This run uses the IHP SG13G2 PDK with a modified .lib file. The gates' delay, capacitance and power values were changed, so the results differ from those of the original IHP SG13G2. The other PDK files (.lef, .gds, wire RC) are unchanged.

<file path="config.mk">
export PLATFORM = ihp-sg13g2
export DESIGN_NAME = bcd_seg_scan
export DESIGN_NICKNAME = d
export VERILOG_FILES = /design/src/rtl/bcd_seg_scan.sv
export SDC_FILE = /design/constraint.sdc
export NUM_CORES = 1
export LEC_CHECK = 0
export BUFFER_PORTS_ARGS = -buffer_cell sg13g2_buf_2
export CAP_MARGIN = 20
export CORE_ASPECT_RATIO = 0.9
export CORE_UTILIZATION = 50
export CTS_CLUSTER_SIZE = 6
export DETAILED_ROUTE_END_ITERATION = 10
export LIB_FILES = /design/modified/sg13g2_stdcell_typ_1p20V_25C.lib
export PLACE_DENSITY = 0.73
export SKIP_LAST_GASP = 1
export SLEW_MARGIN = 20
export SYNTH_ARGS = -nofsm -noshare
export SYNTH_HDL_FRONTEND = slang
export SYNTH_SLANG_ARGS = --single-unit
export TNS_END_PERCENT = 100
</file>
<file path="constraint.sdc">
create_clock -name clk -period 1 [get_ports clk]
set_input_delay 0.05 -clock clk [delete_from_list [all_inputs] [get_ports clk]]
set_output_delay 0.05 -clock clk [all_outputs]
set_load 0.02 [all_outputs]
</file>
<file path="src/rtl/bcd_seg_scan.sv">
// bcd_seg_scan: multiplexed common-anode seven-segment driver
// shadowed BCD digits, leading-zero blanking, invalid-BCD flag
module bcd_seg_scan #(
  parameter int NUM_DIGITS  = 4,
  parameter int REFRESH_DIV = 100000
) (
  input  logic                          clk,
  input  logic                          rst,
  input  logic [4*NUM_DIGITS-1:0]       bcd_in,
  input  logic [NUM_DIGITS-1:0]         dp_in,
  input  logic                          load,
  input  logic                          blank_lz,
  output logic [6:0]                    seg,
  output logic                          dp,
  output logic [NUM_DIGITS-1:0]         an,
  output logic [$clog2(NUM_DIGITS)-1:0] digit_idx,
  output logic                          bcd_err
);

  localparam int IW = $clog2(NUM_DIGITS);
  localparam int CW =
    (REFRESH_DIV > 1) ? $clog2(REFRESH_DIV) : 1;

  localparam logic [CW-1:0] TC   = CW'(REFRESH_DIV - 1);
  localparam logic [IW-1:0] LAST = IW'(NUM_DIGITS - 1);

  localparam logic [6:0] SEG_OFF  = 7'h7F;
  localparam logic [6:0] SEG_DASH = 7'h3F;

  logic [4*NUM_DIGITS-1:0] sh_bcd;
  logic [NUM_DIGITS-1:0]   sh_dp;
  logic [CW-1:0]           cnt;
  logic [IW-1:0]           idx;
  logic                    tc;

  logic [3:0]              nib [NUM_DIGITS];
  logic [NUM_DIGITS-1:0]   zhi;
  logic [3:0]              cur_nib;
  logic                    cur_dp;
  logic                    cur_blank;
  logic [NUM_DIGITS-1:0]   an_nx;
  logic                    any_bad;

  function automatic logic [6:0] seg_of(
    input logic [3:0] d
  );
    logic [6:0] s;
    case (d)
      4'd0:    s = 7'h40;
      4'd1:    s = 7'h79;
      4'd2:    s = 7'h24;
      4'd3:    s = 7'h30;
      4'd4:    s = 7'h19;
      4'd5:    s = 7'h12;
      4'd6:    s = 7'h02;
      4'd7:    s = 7'h78;
      4'd8:    s = 7'h00;
      4'd9:    s = 7'h10;
      default: s = SEG_DASH;
    endcase
    return s;
  endfunction

  assign tc = (cnt == TC);

  // split the shadow vector into nibbles
  always_comb begin
    for (int i = 0; i < NUM_DIGITS; i++) begin
      nib[i] = sh_bcd[4*i +: 4];
    end
  end

  // zhi[k]: digit k and every higher digit are zero
  always_comb begin
    logic z;
    z   = 1'b1;
    zhi = '0;
    for (int i = NUM_DIGITS - 1; i >= 0; i--) begin
      z      = z & (nib[i] == 4'd0);
      zhi[i] = z;
    end
  end

  // select the digit at the scan index
  always_comb begin
    cur_nib   = '0;
    cur_dp    = 1'b0;
    cur_blank = 1'b0;
    an_nx     = '1;
    for (int i = 0; i < NUM_DIGITS; i++) begin
      if (IW'(i) == idx) begin
        cur_nib   = nib[i];
        cur_dp    = sh_dp[i];
        cur_blank = blank_lz && (i != 0) && zhi[i];
        an_nx[i]  = 1'b0;
      end
    end
  end

  // any shadow nibble outside 0..9
  always_comb begin
    any_bad = 1'b0;
    for (int i = 0; i < NUM_DIGITS; i++) begin
      any_bad = any_bad | (nib[i] > 4'd9);
    end
  end

  // capture display data on load
  always_ff @(posedge clk) begin
    if (rst) begin
      sh_bcd <= '0;
      sh_dp  <= '0;
    end else if (load) begin
      sh_bcd <= bcd_in;
      sh_dp  <= dp_in;
    end
  end

  // refresh divider and scan index
  always_ff @(posedge clk) begin
    if (rst) begin
      cnt <= '0;
      idx <= '0;
    end else if (tc) begin
      cnt <= '0;
      idx <= (idx == LAST) ? '0 : idx + IW'(1);
    end else begin
      cnt <= cnt + CW'(1);
    end
  end

  // display outputs from previous-cycle state
  always_ff @(posedge clk) begin
    if (rst) begin
      seg       <= SEG_OFF;
      dp        <= 1'b1;
      an        <= '1;
      digit_idx <= '0;
    end else begin
      seg       <= cur_blank ? SEG_OFF
                             : seg_of(cur_nib);
      dp        <= ~cur_dp;
      an        <= an_nx;
      digit_idx <= idx;
    end
  end

  // invalid-BCD flag follows the shadow digits
  always_ff @(posedge clk) begin
    if (rst) bcd_err <= 1'b0;
    else     bcd_err <= any_bad;
  end

endmodule

</file>
<file path="ihp-sg13g2_excerpts/config.mk">
# Some lines of ihp-sg13g2/config.mk
# The design's config.mk overrides what is set with ?=.
export DONT_USE_CELLS += \
sg13g2_lgcp_1 \
sg13g2_sighold \
sg13g2_slgcp_1 \
sg13g2_dfrbp_2
export MIN_ROUTING_LAYER    ?= Metal2
export MAX_ROUTING_LAYER    ?= Metal5
</file>
<file path="ihp-sg13g2_excerpts/tech.lef">
# Some lines of ihp-sg13g2/lef/sg13g2_tech.lef
LAYER Metal1
  TYPE ROUTING ;
  DIRECTION HORIZONTAL ;
  PITCH 0.42 ;
  WIDTH 0.16 ;
END Metal1
LAYER Metal2
  TYPE ROUTING ;
  DIRECTION VERTICAL ;
  PITCH 0.48 ;
  WIDTH 0.20 ;
END Metal2
LAYER Metal3
  TYPE ROUTING ;
  DIRECTION HORIZONTAL ;
  PITCH 0.42 ;
  WIDTH 0.20 ;
END Metal3
LAYER Metal4
  TYPE ROUTING ;
  DIRECTION VERTICAL ;
  PITCH 0.48 ;
  WIDTH 0.20 ;
END Metal4
LAYER Metal5
  TYPE ROUTING ;
  DIRECTION HORIZONTAL ;
  PITCH 0.42 ;
  WIDTH 0.20 ;
END Metal5
# Some lines of ihp-sg13g2/lef/sg13g2_stdcell.lef
SITE CoreSite
  CLASS CORE ;
  SIZE 0.48 BY 3.78 ;
END CoreSite
</file>
<file path="ihp-sg13g2_excerpts/setRC.tcl">
# Some lines of ihp-sg13g2/setRC.tcl
# kohm/um and pF/um, for estimates until the routed wires are extracted.
set_layer_rc -layer Metal2 -resistance 2.53519E-03 -capacitance 1.69121E-04
set_layer_rc -layer Metal3 -resistance 1.54329E-03 -capacitance 1.82832E-04
set_layer_rc -layer Metal4 -resistance 6.31424E-04 -capacitance 1.66454E-04
set_layer_rc -layer Metal5 -resistance 6.84051E-04 -capacitance 8.57431E-05
set_wire_rc -signal -resistance 2.07259E-03 -capacitance 1.73072E-04
set_wire_rc -clock -resistance 2.48603E-03 -capacitance 1.44812E-04
</file>
<file path="ihp-sg13g2_excerpts/modified/cells.lib">
/* modified .lib: these are not the original PDK's values */
/* Excerpt of the modified library that the flow read. Cells: for some kinds of gate, the type with
   the most total area after synthesis. It also covers part of the worst setup path after layout.
   Some of that path's arcs have their delay table, with only the index points near the path's slews
   and loads. Where several tables fit an arc's edges, the slowest sets its delay; tables that set
   no delay on this path are left out. Further tables are examples, with their first few index
   points only. Everything else is left out. */
/* /design/modified/sg13g2_stdcell_typ_1p20V_25C.lib (modified) */
library (sg13g2_stdcell_typ_1p20V_25C) {
  delay_model : table_lookup;
  capacitive_load_unit (1,pf);
  leakage_power_unit : "1pW";
  time_unit : "1ns";
  voltage_unit : "1V";
  input_threshold_pct_fall : 50;
  input_threshold_pct_rise : 50;
  nom_voltage : 1.2;
  output_threshold_pct_fall : 50;
  output_threshold_pct_rise : 50;
  slew_lower_threshold_pct_fall : 20;
  slew_lower_threshold_pct_rise : 20;
  slew_upper_threshold_pct_fall : 80;
  slew_upper_threshold_pct_rise : 80;
  power_lut_template (POWER_7x7ds1) {
    variable_1 : input_transition_time;
    variable_2 : total_output_net_capacitance;
  }
  lu_table_template (TIMING_DELAY_7x7ds1) {
    variable_1 : input_net_transition;
    variable_2 : total_output_net_capacitance;
  }
  power_lut_template (passive_POWER_7x1ds1) {
    variable_1 : input_transition_time;
  }
  cell (sg13g2_a21oi_1) {
    area : 9.072;
    cell_leakage_power : 117.911;
    pin (Y) {
      direction : "output";
      function : "!((A1*A2)+B1)";
      max_capacitance : 0.3;
      internal_power () {
        related_pin : "B1";
        rise_power (POWER_7x7ds1) {
          index_1 ("0.0186, 0.0966, 0.174");
          index_2 ("0.001, 0.0234, 0.039");
          values ( \
            "0.00238116, 0.00285625, 0.00281243", \
            "0.00231805, 0.00259201, 0.00264301", \
            "0.00248156, 0.00251073, 0.00257391" \
          );
        }
      }
    }
    pin (A1) {
      direction : "input";
      capacitance : 0.00226044;
    }
    pin (A2) {
      direction : "input";
      capacitance : 0.00228712;
    }
    pin (B1) {
      direction : "input";
      capacitance : 0.00215872;
    }
  }
  cell (sg13g2_a221oi_1) {
    area : 14.5152;
    pin (Y) {
      direction : "output";
      function : "!((A1*A2)+(B1*B2)+C1)";
      max_capacitance : 0.3;
      timing () {
        related_pin : "B1";
        timing_sense : negative_unate;
        timing_type : combinational;
        when : "(A1 * !A2 * B2 * !C1)";
        cell_rise (TIMING_DELAY_7x7ds1) {
          index_1 ("0.0186, 0.0966, 0.174");
          index_2 ("0.001, 0.0234");
          values ( \
            "0.0591701, 0.183664", \
            "0.0757051, 0.202089", \
            "0.0877833, 0.218189" \
          );
        }
      }
    }
    pin (A1) {
      direction : "input";
      capacitance : 0.00222491;
    }
    pin (A2) {
      direction : "input";
      capacitance : 0.00225185;
    }
    pin (B1) {
      direction : "input";
      capacitance : 0.0021934;
    }
    pin (B2) {
      direction : "input";
      capacitance : 0.00226544;
    }
    pin (C1) {
      direction : "input";
      capacitance : 0.00214193;
    }
  }
  cell (sg13g2_and4_1) {
    area : 14.5152;
    cell_leakage_power : 150.39;
    pin (X) {
      direction : "output";
      function : "(A*B*C*D)";
      max_capacitance : 0.3;
      timing () {
        related_pin : "A";
        timing_sense : positive_unate;
        timing_type : combinational;
        cell_rise (TIMING_DELAY_7x7ds1) {
          index_1 ("0.0186, 0.0966");
          index_2 ("0.001, 0.0234");
          values ( \
            "0.0739589, 0.127823", \
            "0.093509, 0.147818" \
          );
        }
      }
    }
    pin (A) {
      direction : "input";
      capacitance : 0.00196691;
    }
    pin (B) {
      direction : "input";
      capacitance : 0.00207151;
    }
    pin (C) {
      direction : "input";
      capacitance : 0.00206769;
    }
    pin (D) {
      direction : "input";
      capacitance : 0.00207429;
    }
  }
  cell (sg13g2_buf_1) {
    area : 7.2576;
    cell_leakage_power : 114.73;
    pin (X) {
      direction : "output";
      function : "A";
      max_capacitance : 0.3;
      timing () {
        related_pin : "A";
        timing_sense : positive_unate;
        timing_type : combinational;
        cell_rise (TIMING_DELAY_7x7ds1) {
          index_1 ("0.0966, 0.174");
          index_2 ("0.0234, 0.039");
          values ( \
            "0.107444, 0.13887", \
            "0.122961, 0.154327" \
          );
        }
      }
    }
    pin (A) {
      direction : "input";
      capacitance : 0.00160701;
    }
  }
  cell (sg13g2_dfrbpq_1) {
    area : 48.9888;
    cell_leakage_power : 423.728;
    pin (Q) {
      direction : "output";
      function : "IQ";
      max_capacitance : 0.3;
      timing () {
        related_pin : "CLK";
        timing_sense : non_unate;
        timing_type : rising_edge;
        cell_rise (TIMING_DELAY_7x7ds1) {
          index_1 ("0.0186, 0.0966");
          index_2 ("0.0234, 0.039");
          values ( \
            "0.183891, 0.219844", \
            "0.215553, 0.251601" \
          );
        }
      }
    }
    pin (CLK) {
      direction : "input";
      capacitance : 0.00202187;
      internal_power () {
        rise_power (passive_POWER_7x1ds1) {
          index_1 ("0.0186, 0.0966");
          values ( \
            "0.0114887, 0.0110869" \
          );
        }
      }
    }
    pin (D) {
      direction : "input";
      capacitance : 0.00103632;
    }
    pin (RESET_B) {
      direction : "input";
      capacitance : 0.00371326;
    }
    ff (IQ,IQN) {
      clear : "RESET_B'";
      clocked_on : "CLK";
      next_state : "D";
    }
  }
  cell (sg13g2_inv_1) {
    area : 5.4432;
    cell_leakage_power : 63.0032;
    pin (Y) {
      direction : "output";
      function : "!(A)";
      max_capacitance : 0.3;
      timing () {
        related_pin : "A";
        timing_sense : negative_unate;
        timing_type : combinational;
        cell_rise (TIMING_DELAY_7x7ds1) {
          index_1 ("0.0186, 0.0966");
          index_2 ("0.001, 0.0234, 0.039");
          values ( \
            "0.0146009, 0.0602768, 0.0909773", \
            "0.0282817, 0.0904391, 0.122363" \
          );
        }
      }
    }
    pin (A) {
      direction : "input";
      capacitance : 0.00283878;
    }
  }
  cell (sg13g2_mux4_1) {
    area : 38.1024;
    cell_leakage_power : 539.371;
    pin (X) {
      direction : "output";
      function : "(A0*(!S0*!S1))+(A1*(S0*!S1))+(A2*(!S0*S1))+(A3*(S0*S1))";
      max_capacitance : 0.3;
      timing () {
        related_pin : "S0";
        timing_sense : negative_unate;
        timing_type : combinational;
        when : "(A2 * !A3 * S1)";
        cell_fall (TIMING_DELAY_7x7ds1) {
          index_1 ("0.0186, 0.0966, 0.174");
          index_2 ("0.001, 0.0234, 0.039");
          values ( \
            "0.114953, 0.16271, 0.186443", \
            "0.138313, 0.185986, 0.209783", \
            "0.153214, 0.200836, 0.224375" \
          );
        }
      }
    }
    pin (A0) {
      direction : "input";
      capacitance : 0.00258763;
    }
    pin (A1) {
      direction : "input";
      capacitance : 0.00256656;
    }
    pin (A2) {
      direction : "input";
      capacitance : 0.00258638;
    }
    pin (A3) {
      direction : "input";
      capacitance : 0.00264381;
    }
    pin (S0) {
      direction : "input";
      capacitance : 0.00767137;
    }
    pin (S1) {
      direction : "input";
      capacitance : 0.00466679;
    }
  }
  cell (sg13g2_nand2_1) {
    area : 7.2576;
    pin (Y) {
      direction : "output";
      function : "!(A*B)";
      max_capacitance : 0.3;
      timing () {
        related_pin : "B";
        timing_sense : negative_unate;
        timing_type : combinational;
        cell_fall (TIMING_DELAY_7x7ds1) {
          index_1 ("0.0186, 0.0966, 0.174");
          index_2 ("0.001, 0.0234");
          values ( \
            "0.0315548, 0.115358", \
            "0.053725, 0.148554", \
            "0.0665741, 0.176723" \
          );
        }
      }
    }
    pin (A) {
      direction : "input";
      capacitance : 0.00225103;
    }
    pin (B) {
      direction : "input";
      capacitance : 0.00232293;
    }
  }
  cell (sg13g2_nand2b_1) {
    area : 9.072;
    cell_leakage_power : 93.8911;
    pin (Y) {
      direction : "output";
      function : "!(!A_N*B)";
      max_capacitance : 0.3;
      internal_power () {
        related_pin : "B";
        rise_power (POWER_7x7ds1) {
          index_1 ("0.0186, 0.0966, 0.174");
          index_2 ("0.001, 0.0234");
          values ( \
            "0.0031371, 0.00337222", \
            "0.00291496, 0.00316967", \
            "0.00311517, 0.00307703" \
          );
        }
      }
    }
    pin (A_N) {
      direction : "input";
      capacitance : 0.0017489;
    }
    pin (B) {
      direction : "input";
      capacitance : 0.00235979;
    }
  }
  cell (sg13g2_nor2_1) {
    area : 7.2576;
    cell_leakage_power : 99.5082;
    pin (Y) {
      direction : "output";
      function : "!(A+B)";
      max_capacitance : 0.3;
      timing () {
        related_pin : "A";
        timing_sense : negative_unate;
        timing_type : combinational;
        cell_rise (TIMING_DELAY_7x7ds1) {
          index_1 ("0.0186, 0.0966");
          index_2 ("0.001, 0.0234, 0.039");
          values ( \
            "0.0293635, 0.121042, 0.183887", \
            "0.0459274, 0.142828, 0.205885" \
          );
        }
      }
    }
    pin (A) {
      direction : "input";
      capacitance : 0.00249336;
    }
    pin (B) {
      direction : "input";
      capacitance : 0.00239363;
    }
  }
  cell (sg13g2_o21ai_1) {
    area : 9.072;
    cell_leakage_power : 115.242;
    pin (Y) {
      direction : "output";
      function : "!((A1+A2)*B1)";
      max_capacitance : 0.3;
      timing () {
        related_pin : "A1";
        timing_sense : negative_unate;
        timing_type : combinational;
        cell_rise (TIMING_DELAY_7x7ds1) {
          index_1 ("0.0186, 0.0966, 0.174");
          index_2 ("0.001, 0.0234, 0.039");
          values ( \
            "0.046789, 0.156539, 0.231689", \
            "0.0667438, 0.179222, 0.25457", \
            "0.0797188, 0.198635, 0.274259" \
          );
        }
      }
    }
    pin (A1) {
      direction : "input";
      capacitance : 0.00259609;
    }
    pin (A2) {
      direction : "input";
      capacitance : 0.00257226;
    }
    pin (B1) {
      direction : "input";
      capacitance : 0.00247142;
    }
  }
  cell (sg13g2_or2_1) {
    area : 9.072;
    cell_leakage_power : 67.788;
    pin (X) {
      direction : "output";
      function : "(A+B)";
      max_capacitance : 0.3;
      timing () {
        related_pin : "A";
        timing_sense : positive_unate;
        timing_type : combinational;
        cell_rise (TIMING_DELAY_7x7ds1) {
          index_1 ("0.0186, 0.0966");
          index_2 ("0.001, 0.0234, 0.039");
          values ( \
            "0.049039, 0.106437, 0.144223", \
            "0.0813714, 0.139224, 0.177057" \
          );
        }
      }
    }
    pin (A) {
      direction : "input";
      capacitance : 0.001975;
    }
    pin (B) {
      direction : "input";
      capacitance : 0.0018377;
    }
  }
  cell (sg13g2_tiehi) {
    area : 7.2576;
    cell_leakage_power : 37.743;
    pin (L_HI) {
      direction : "output";
      function : "1";
    }
  }
  cell (sg13g2_xnor2_1) {
    area : 14.5152;
    pin (Y) {
      direction : "output";
      function : "!(A^B)";
      max_capacitance : 0.3;
      timing () {
        related_pin : "B";
        timing_sense : positive_unate;
        timing_type : combinational;
        when : "A";
        cell_fall (TIMING_DELAY_7x7ds1) {
          index_1 ("0.0186, 0.0966");
          index_2 ("0.001, 0.0234");
          values ( \
            "0.0431639, 0.097914", \
            "0.0623748, 0.118573" \
          );
        }
      }
    }
    pin (A) {
      direction : "input";
      capacitance : 0.00416012;
    }
    pin (B) {
      direction : "input";
      capacitance : 0.00376535;
    }
  }
  cell (sg13g2_xor2_1) {
    area : 14.5152;
    cell_leakage_power : 120.131;
    pin (X) {
      direction : "output";
      function : "(A^B)";
      max_capacitance : 0.3;
    }
    pin (A) {
      direction : "input";
      capacitance : 0.0042515;
    }
    pin (B) {
      direction : "input";
      capacitance : 0.00380035;
    }
  }
}
</file>
# results with the modified .lib
# [After elaboration in Yosys (flattened, before gate mapping)]
# Memories as Yosys holds them, arrays and structs flattened. A register that Yosys moved wholly into a read port is not among the register bits.
# Cells that the tools add are included.
[totals] regBits=47 rom_bits=112 input_bits=24 output_inout_bits=15 wordCells=51 n_memories=1
[classes] addsub=2 magnitude_cmp=4 eq_ne=5 muxes=16 n_bitwise=6 reduce_logical=9
[memory_table] memory="(name not given)" depth=16 word_bits=7 rd=1 rd_clocked_by_memory_dff=1 write_ports=0 line="48" text="case (d)"
[ops] cell="adder 17 x 1 -> 17 bit, second input constant" n=1
[ops] cell="equality test 17 bit, second input constant" n=1
[ops] cell="greater-than comparator 4 bit, second input constant" n=4
[ops] cell="2-to-1 mux 4 bit" n=4
[ops] cell="zero test 4 bit" n=3
[ops] cell="2-to-1 mux 1 bit" n=11
[ops] cell="equality test 2 bit, first input constant" n=2
[ops] cell="OR reduction 2 bit" n=2
[ops] cell="logical AND 1 bit" n=3
[ops] cell="bitwise OR 1 bit" n=3
[ops] cell="adder 2 x 1 -> 2 bit, second input constant" n=1
[ops] cell="AND 1 bit" n=2
[ops] cell="equality test 1 x 2 -> 1 bit, first input constant" n=1
[ops] cell="equality test 2 bit, second input constant" n=1
[ops] cell="zero test 2 bit" n=1
[ops] cell="2-to-1 mux 2 bit" n=1
[ops] cell="inverter 1 bit" n=1

# [Depth between registers and ports, before layout]
[logic_depth] depth_word=8 ltp_mapped=7 depth_no_buf=5

# [Least setup slack after synthesis]
# No wires, ideal clock.
[synth_path] path_type="reg2reg" startpoint="register idx[1]" endpoint="register seg[3]" setup_ns=0.102 arrival_ns=0.635 required_ns=0.898 path_slack_ns=0.264 path_stages_with_launch=7 path_buffers=2 synth_period_minus_slack_ns=0.736 path_cell_list="dfrbpq_1 > buf_16 > mux4_1 > or2_1 > buf_4 > a221oi_1 > nand2_1"
[synth_via] elab_chain_cells=5 elab_cells_between_ends=12 cone_classes="eq/ne: 3; mux: 7; reduce/logical: 2"
[synth_lines] element="start, declared" line="33" text="logic [IW-1:0] idx;"
[synth_lines] element="start signal, assigned" line="126" text="idx <= (idx == LAST) ? '0 : idx + IW'(1);"
[synth_lines] element="equality test 1 x 2 -> 1 bit or zero test 2 bit (tied branches)" line="91" text="if (IW'(i) == idx) begin"
[synth_lines] element="2-to-1 mux 1 bit or 2-to-1 mux 4 bit (tied branches) (3 in series)" line="91"
[synth_lines] element="OR reduction 2 bit (no line) or 2-to-1 mux 4 bit (tied branches)"
[synth_lines] element="end, declared" line="13" text="output logic [6:0] seg,"
# Parallel ways exist; a longest one is shown, timed or not.
# A chain may end at the register's enable or synchronous reset.

# [Worst setup path after layout]
# Ends and elaborated chain as after synthesis.

# [Cells and area after synthesis, for the excerpt's cell types]
[synth_cell_usage] lib_cell="dfrbpq_1" n=54 area_um2=2645.4
[synth_cell_usage] lib_cell="nand2b_1" n=27 area_um2=244.9
[synth_cell_usage] lib_cell="nand2_1" n=31 area_um2=225.0
[synth_cell_usage] lib_cell="a21oi_1" n=24 area_um2=217.7
[synth_cell_usage] lib_cell="mux4_1" n=5 area_um2=190.5
[synth_cell_usage] lib_cell="nor2_1" n=25 area_um2=181.4
[synth_cell_usage] lib_cell="xor2_1" n=12 area_um2=174.2
[synth_cell_usage] lib_cell="xnor2_1" n=7 area_um2=101.6
[synth_cell_usage] lib_cell="o21ai_1" n=9 area_um2=81.6
[synth_cell_usage] lib_cell="and4_1" n=4 area_um2=58.1
[synth_cell_usage] lib_cell="buf_1" n=8 area_um2=58.1
[synth_cell_usage] lib_cell="or2_1" n=4 area_um2=36.3
[synth_cell_usage] lib_cell="inv_1" n=3 area_um2=16.3
[synth_cell_usage] lib_cell="a221oi_1" n=1 area_um2=14.5
[synth_cell_usage] lib_cell="tiehi" n=1 area_um2=7.3
[synth_cell_usage] lib_cell="other types (13)" n=35 area_um2=406.4
[synth_cell_usage] lib_cell="all cells" n=250 area_um2=4659.3

# [Worst setup path after layout, arc by arc]
# Loads are pin plus wire capacitance. Wire resistance can move a delay away from a plain table lookup.
[layout_launch] path_type="reg2reg" launch_clock_arrival_ns=0.1504
[layout_path_arcs] lib_cell="dfrbpq_1" pins="CLK to Q" edges="rise to rise" input_wire_delay_ns=0.0000 input_slew_ns=0.0316 load_cap_pF=0.0349 cell_delay_ns=0.2154 out_arrival_ns=0.3658
[layout_path_arcs] lib_cell="buf_1" pins="A to X" edges="rise to rise" input_wire_delay_ns=0.0003 input_slew_ns=0.1217 load_cap_pF=0.0296 cell_delay_ns=0.1246 out_arrival_ns=0.4907
[layout_path_arcs] lib_cell="mux4_1" pins="S0 to X" edges="rise to fall" input_wire_delay_ns=0.0006 input_slew_ns=0.0912 load_cap_pF=0.0288 cell_delay_ns=0.1924 out_arrival_ns=0.6837
[layout_path_arcs] lib_cell="xnor2_1" pins="B to Y" edges="fall to fall" input_wire_delay_ns=0.0005 input_slew_ns=0.0673 load_cap_pF=0.0079 cell_delay_ns=0.0723 out_arrival_ns=0.7564
[layout_path_arcs] lib_cell="a221oi_1" pins="B1 to Y" edges="fall to rise" input_wire_delay_ns=0.0001 input_slew_ns=0.0404 load_cap_pF=0.0034 cell_delay_ns=0.0774 out_arrival_ns=0.8339
[layout_path_arcs] lib_cell="nand2_1" pins="B to Y" edges="rise to fall" input_wire_delay_ns=0.0000 input_slew_ns=0.0701 load_cap_pF=0.0026 cell_delay_ns=0.0525 out_arrival_ns=0.8864
[layout_path_end] arrival_ns=0.8865 required_ns=1.0480 path_slack_ns=0.1615

# results with the modified .lib
==> flow_summary.ini <==
[run_status]
status = finished, final reports clean

[detailed_routing]
vias = 1878
drt_iter0_markers = 54
wl_metal3_mm = 3.28
metal4_length_um = 34
avgRoutedWirePerCell_um = 19.8
wl_metal2_mm = 3.66
drt.antenna.violating_nets = 0
top_layer_used = Metal5
avgViaCountPerCell = 5.34
first_pass_iters = 4
drcViolationCount = 0
drt-total-wl_mm = 6.98

[timing]
slew_headroom_pct = 93.9
drv_slew = 0
fin_crit_ns = 0.839
tns_ns = 0
hold_viol = 0
max_freq_ghz = 1.19
finalClockSkew_ns = 0.00315
fin_crit_sh_pct = 83.9
drv_fanout = 0
rsz0062_at_grt = false
setup_viol = 0
worst_pin_slew_ns = 0.153

[synth]
syn_inst = 250
synth_top_cell_by_area = dfrbpq_1
synth_area_leaders = dfrbpq_1, nand2b_1, nand2_1
synthMostInstantiatedCell = dfrbpq_1
syn_area_um2 = 4660
synth.top_cell.area_share_pct = 56.8
synth_warnings = 1
syn_avg_cell_area_um2 = 18.6
synth_common_cells = dfrbpq_1, nand2_1, nand2b_1
synth_seq_cells = 54
yosysUniqueCellTypes = 28
ys_seq_area_share_pct = 56.8
synthFlopType = dfrbpq_1

[floorplan]
well_tap_count = 0
core.rowCount = 23
die_height_um = 127
die_w_um = 137
start_util_pct = 52.9
ios = 39
die_area_um2 = 17300
coreArea_um2 = 8810

[power_and_ir_drop]
clockPowerShare_pct = 21.7
p_int_mw = 3.84
swShare_pct = 11.7
peakVddDrop_mv = 5.67
fin_total_pwr_mw = 4.34
power.switching_uw = 508
leakage_nw = 164
p_per_area_nw_per_um2 = 794
combPwrFrac_pct = 6.3
seq_power_share_pct = 72.0

[clock_network]
ctsHoldBuffers = 0
post_cts_resized = 0
clock_latency_ns = 0.15
root_buffer = buf_4
path_clk_slew_ns = 0.03
cts_sinks = 54
cts_tree = built
clockBufferDepth = 2
cts_inserted_buffers = 9
cts_setup_buffers = 0
htreeDepth = 3

[grt]
antenna_found_initial = 0
grt_use_total_pct = 6.02
first_global_vias = 2010
grt_pass1_wl_mm = 11.7
grt_max_degree = 9
gr-total-overflow = 0

[place]
dpl.hpwl_mm = 5.42
numPortBuffers = 38
gp_congestion = 0.520

[cells_and_area]
fillerInstances = 464
nets = 376
diodes = 0
area_growth_syn_to_layout_pct = 17.4
drive_gt1_share_pct = 14.2

[critical_path]
r2r-start = idx[1]$_SDFFE_PP0P_
startpoint = idx[1]$_SDFFE_PP0P_
start_kind = flop
arrival_ns = 0.89
r2r-end = seg[3]$_SDFF_PP1_
crit_path_max_fanout = 7
critPathSlowestCell = dfrbpq_1
crit_required_ns = 1.05
crit_path_end_kind = flop
crit_type = reg -> reg
r2r_setup_slack_ns = 0.16
slowest_delay_ns = 0.22
cp_cell_sequence = buf_1, mux4_1, xnor2_1, a221oi_1, nand2_1
r2r_cells = 5

[worst_hold_path]
worstHoldPathCells = 2
hold_end = sh_bcd[7]$_SDFFE_PP0P_
hp-start = rst
hold_path.class = in -> reg

[job]
drv_cap = 0
worst max path at each step:
stage | slack (ns) | cells after the start | endpoint
2_1_floorplan | 0.26 | 6 | seg[3]$_SDFF_PP1_
3_3_place_gp | 0.22 | 5 | seg[3]$_SDFF_PP1_
3_5_place_dp | 0.17 | 5 | seg[3]$_SDFF_PP1_
4_1_cts | 0.16 | 5 | seg[3]$_SDFF_PP1_
5_1_grt | 0.08 | 5 | seg[3]$_SDFF_PP1_
6_report | 0.16 | 5 | seg[3]$_SDFF_PP1_
worst max-delay path, delay by kind of cell, from the launching register on:
| kind | cells | cell delay, ns |
|---|---|---|
| DFF | 1 | 0.22 |
| muxes | 1 | 0.19 |
| buffers and inverters | 1 | 0.12 |
| AOI/OAI and AO/OA | 1 | 0.08 |
| xor gates and xnor gates | 1 | 0.07 |
| and+or+nand+nor | 1 | 0.05 |
registers in the layout, indices dropped and copies added (netlist names):
register   cells
an             4
bcd_err        1
cnt           17
digit_idx      2
dp             1
idx            2
seg            7
sh_bcd        16
sh_dp          4
logic make-up (layout without fill, tap and decap cells):
logic type	Yosys count	count (layout)	share of synthesized area (%)
AOI/OAI and AO/OA	35	35	6.97
xor gates and xnor gates	19	19	5.92
buffers and inverters	18	67	4.17
DFF	54	54	56.8
muxes	5	5	4.09
other	1	54	0.156
and+or+nand+nor	118	118	21.9
layout by cell type, fill, tap and decap left out, types with 5 or more instances in the layout:
master / instances
a21oi_1: 24
and2_1: 5
buf_1: 15
buf_2: 40
buf_4: 9
dfrbpq_1: 54
mux4_1: 5
nand2_1: 31
nand2b_1: 27
nand3_1: 8
nand4_1: 5
nor2_1: 25
o21ai_1: 9
tiehi: 54
xnor2_1: 7
xor2_1: 12
power groups by stage:
stage / Combinational (mW) / Clock, mW / Sequential [mW]
CTS: 0.272 / 0.970 / 3.13
detailed placement: 0.272 / 0 / 3.15
floorplan: 0.165 / 0 / 3.16
global placement: 0.267 / 0 / 3.15
finish: 0.273 / 0.942 / 3.13
global route: 0.305 / 1.04 / 3.13
routing by layer:
layer | track usage [%] | vias up
Metal2 | 14.6 | 829
Metal3 | 9.91 | 12
Metal4 | 0 | 3
Metal5 | 0 | -
Metal1 | - | 1034
through the flow:
stage,cells,hold WS [ns],worst slack (ns),util (%),cell area (µm²)
global placement,341,0.168,0.225,60.4,5320
detailed placement,341,0.168,0.172,60.4,5320
floorplan,303,0.123,0.264,-,5040
global route,352,0.000709,0.0776,62.1,5470
CTS,352,0.00691,0.163,62.1,5470
finish,352,0.0128,0.161,62.1,5470
final cells by class:
type / instances / area [µm²] / area share [%]
Clock buffer: 11 / 149 / 2.72
Inverter: 3 / 16.3 / 0.299
Tie cell: 54 / 392 / 7.17
Timing Repair Buffer: 53 / 454 / 8.29
Sequential cell: 54 / 2650 / 48.4
Multi-Input combinational cell: 177 / 1810 / 33.1
No activity file was read; power rests on OpenSTA's default activity.
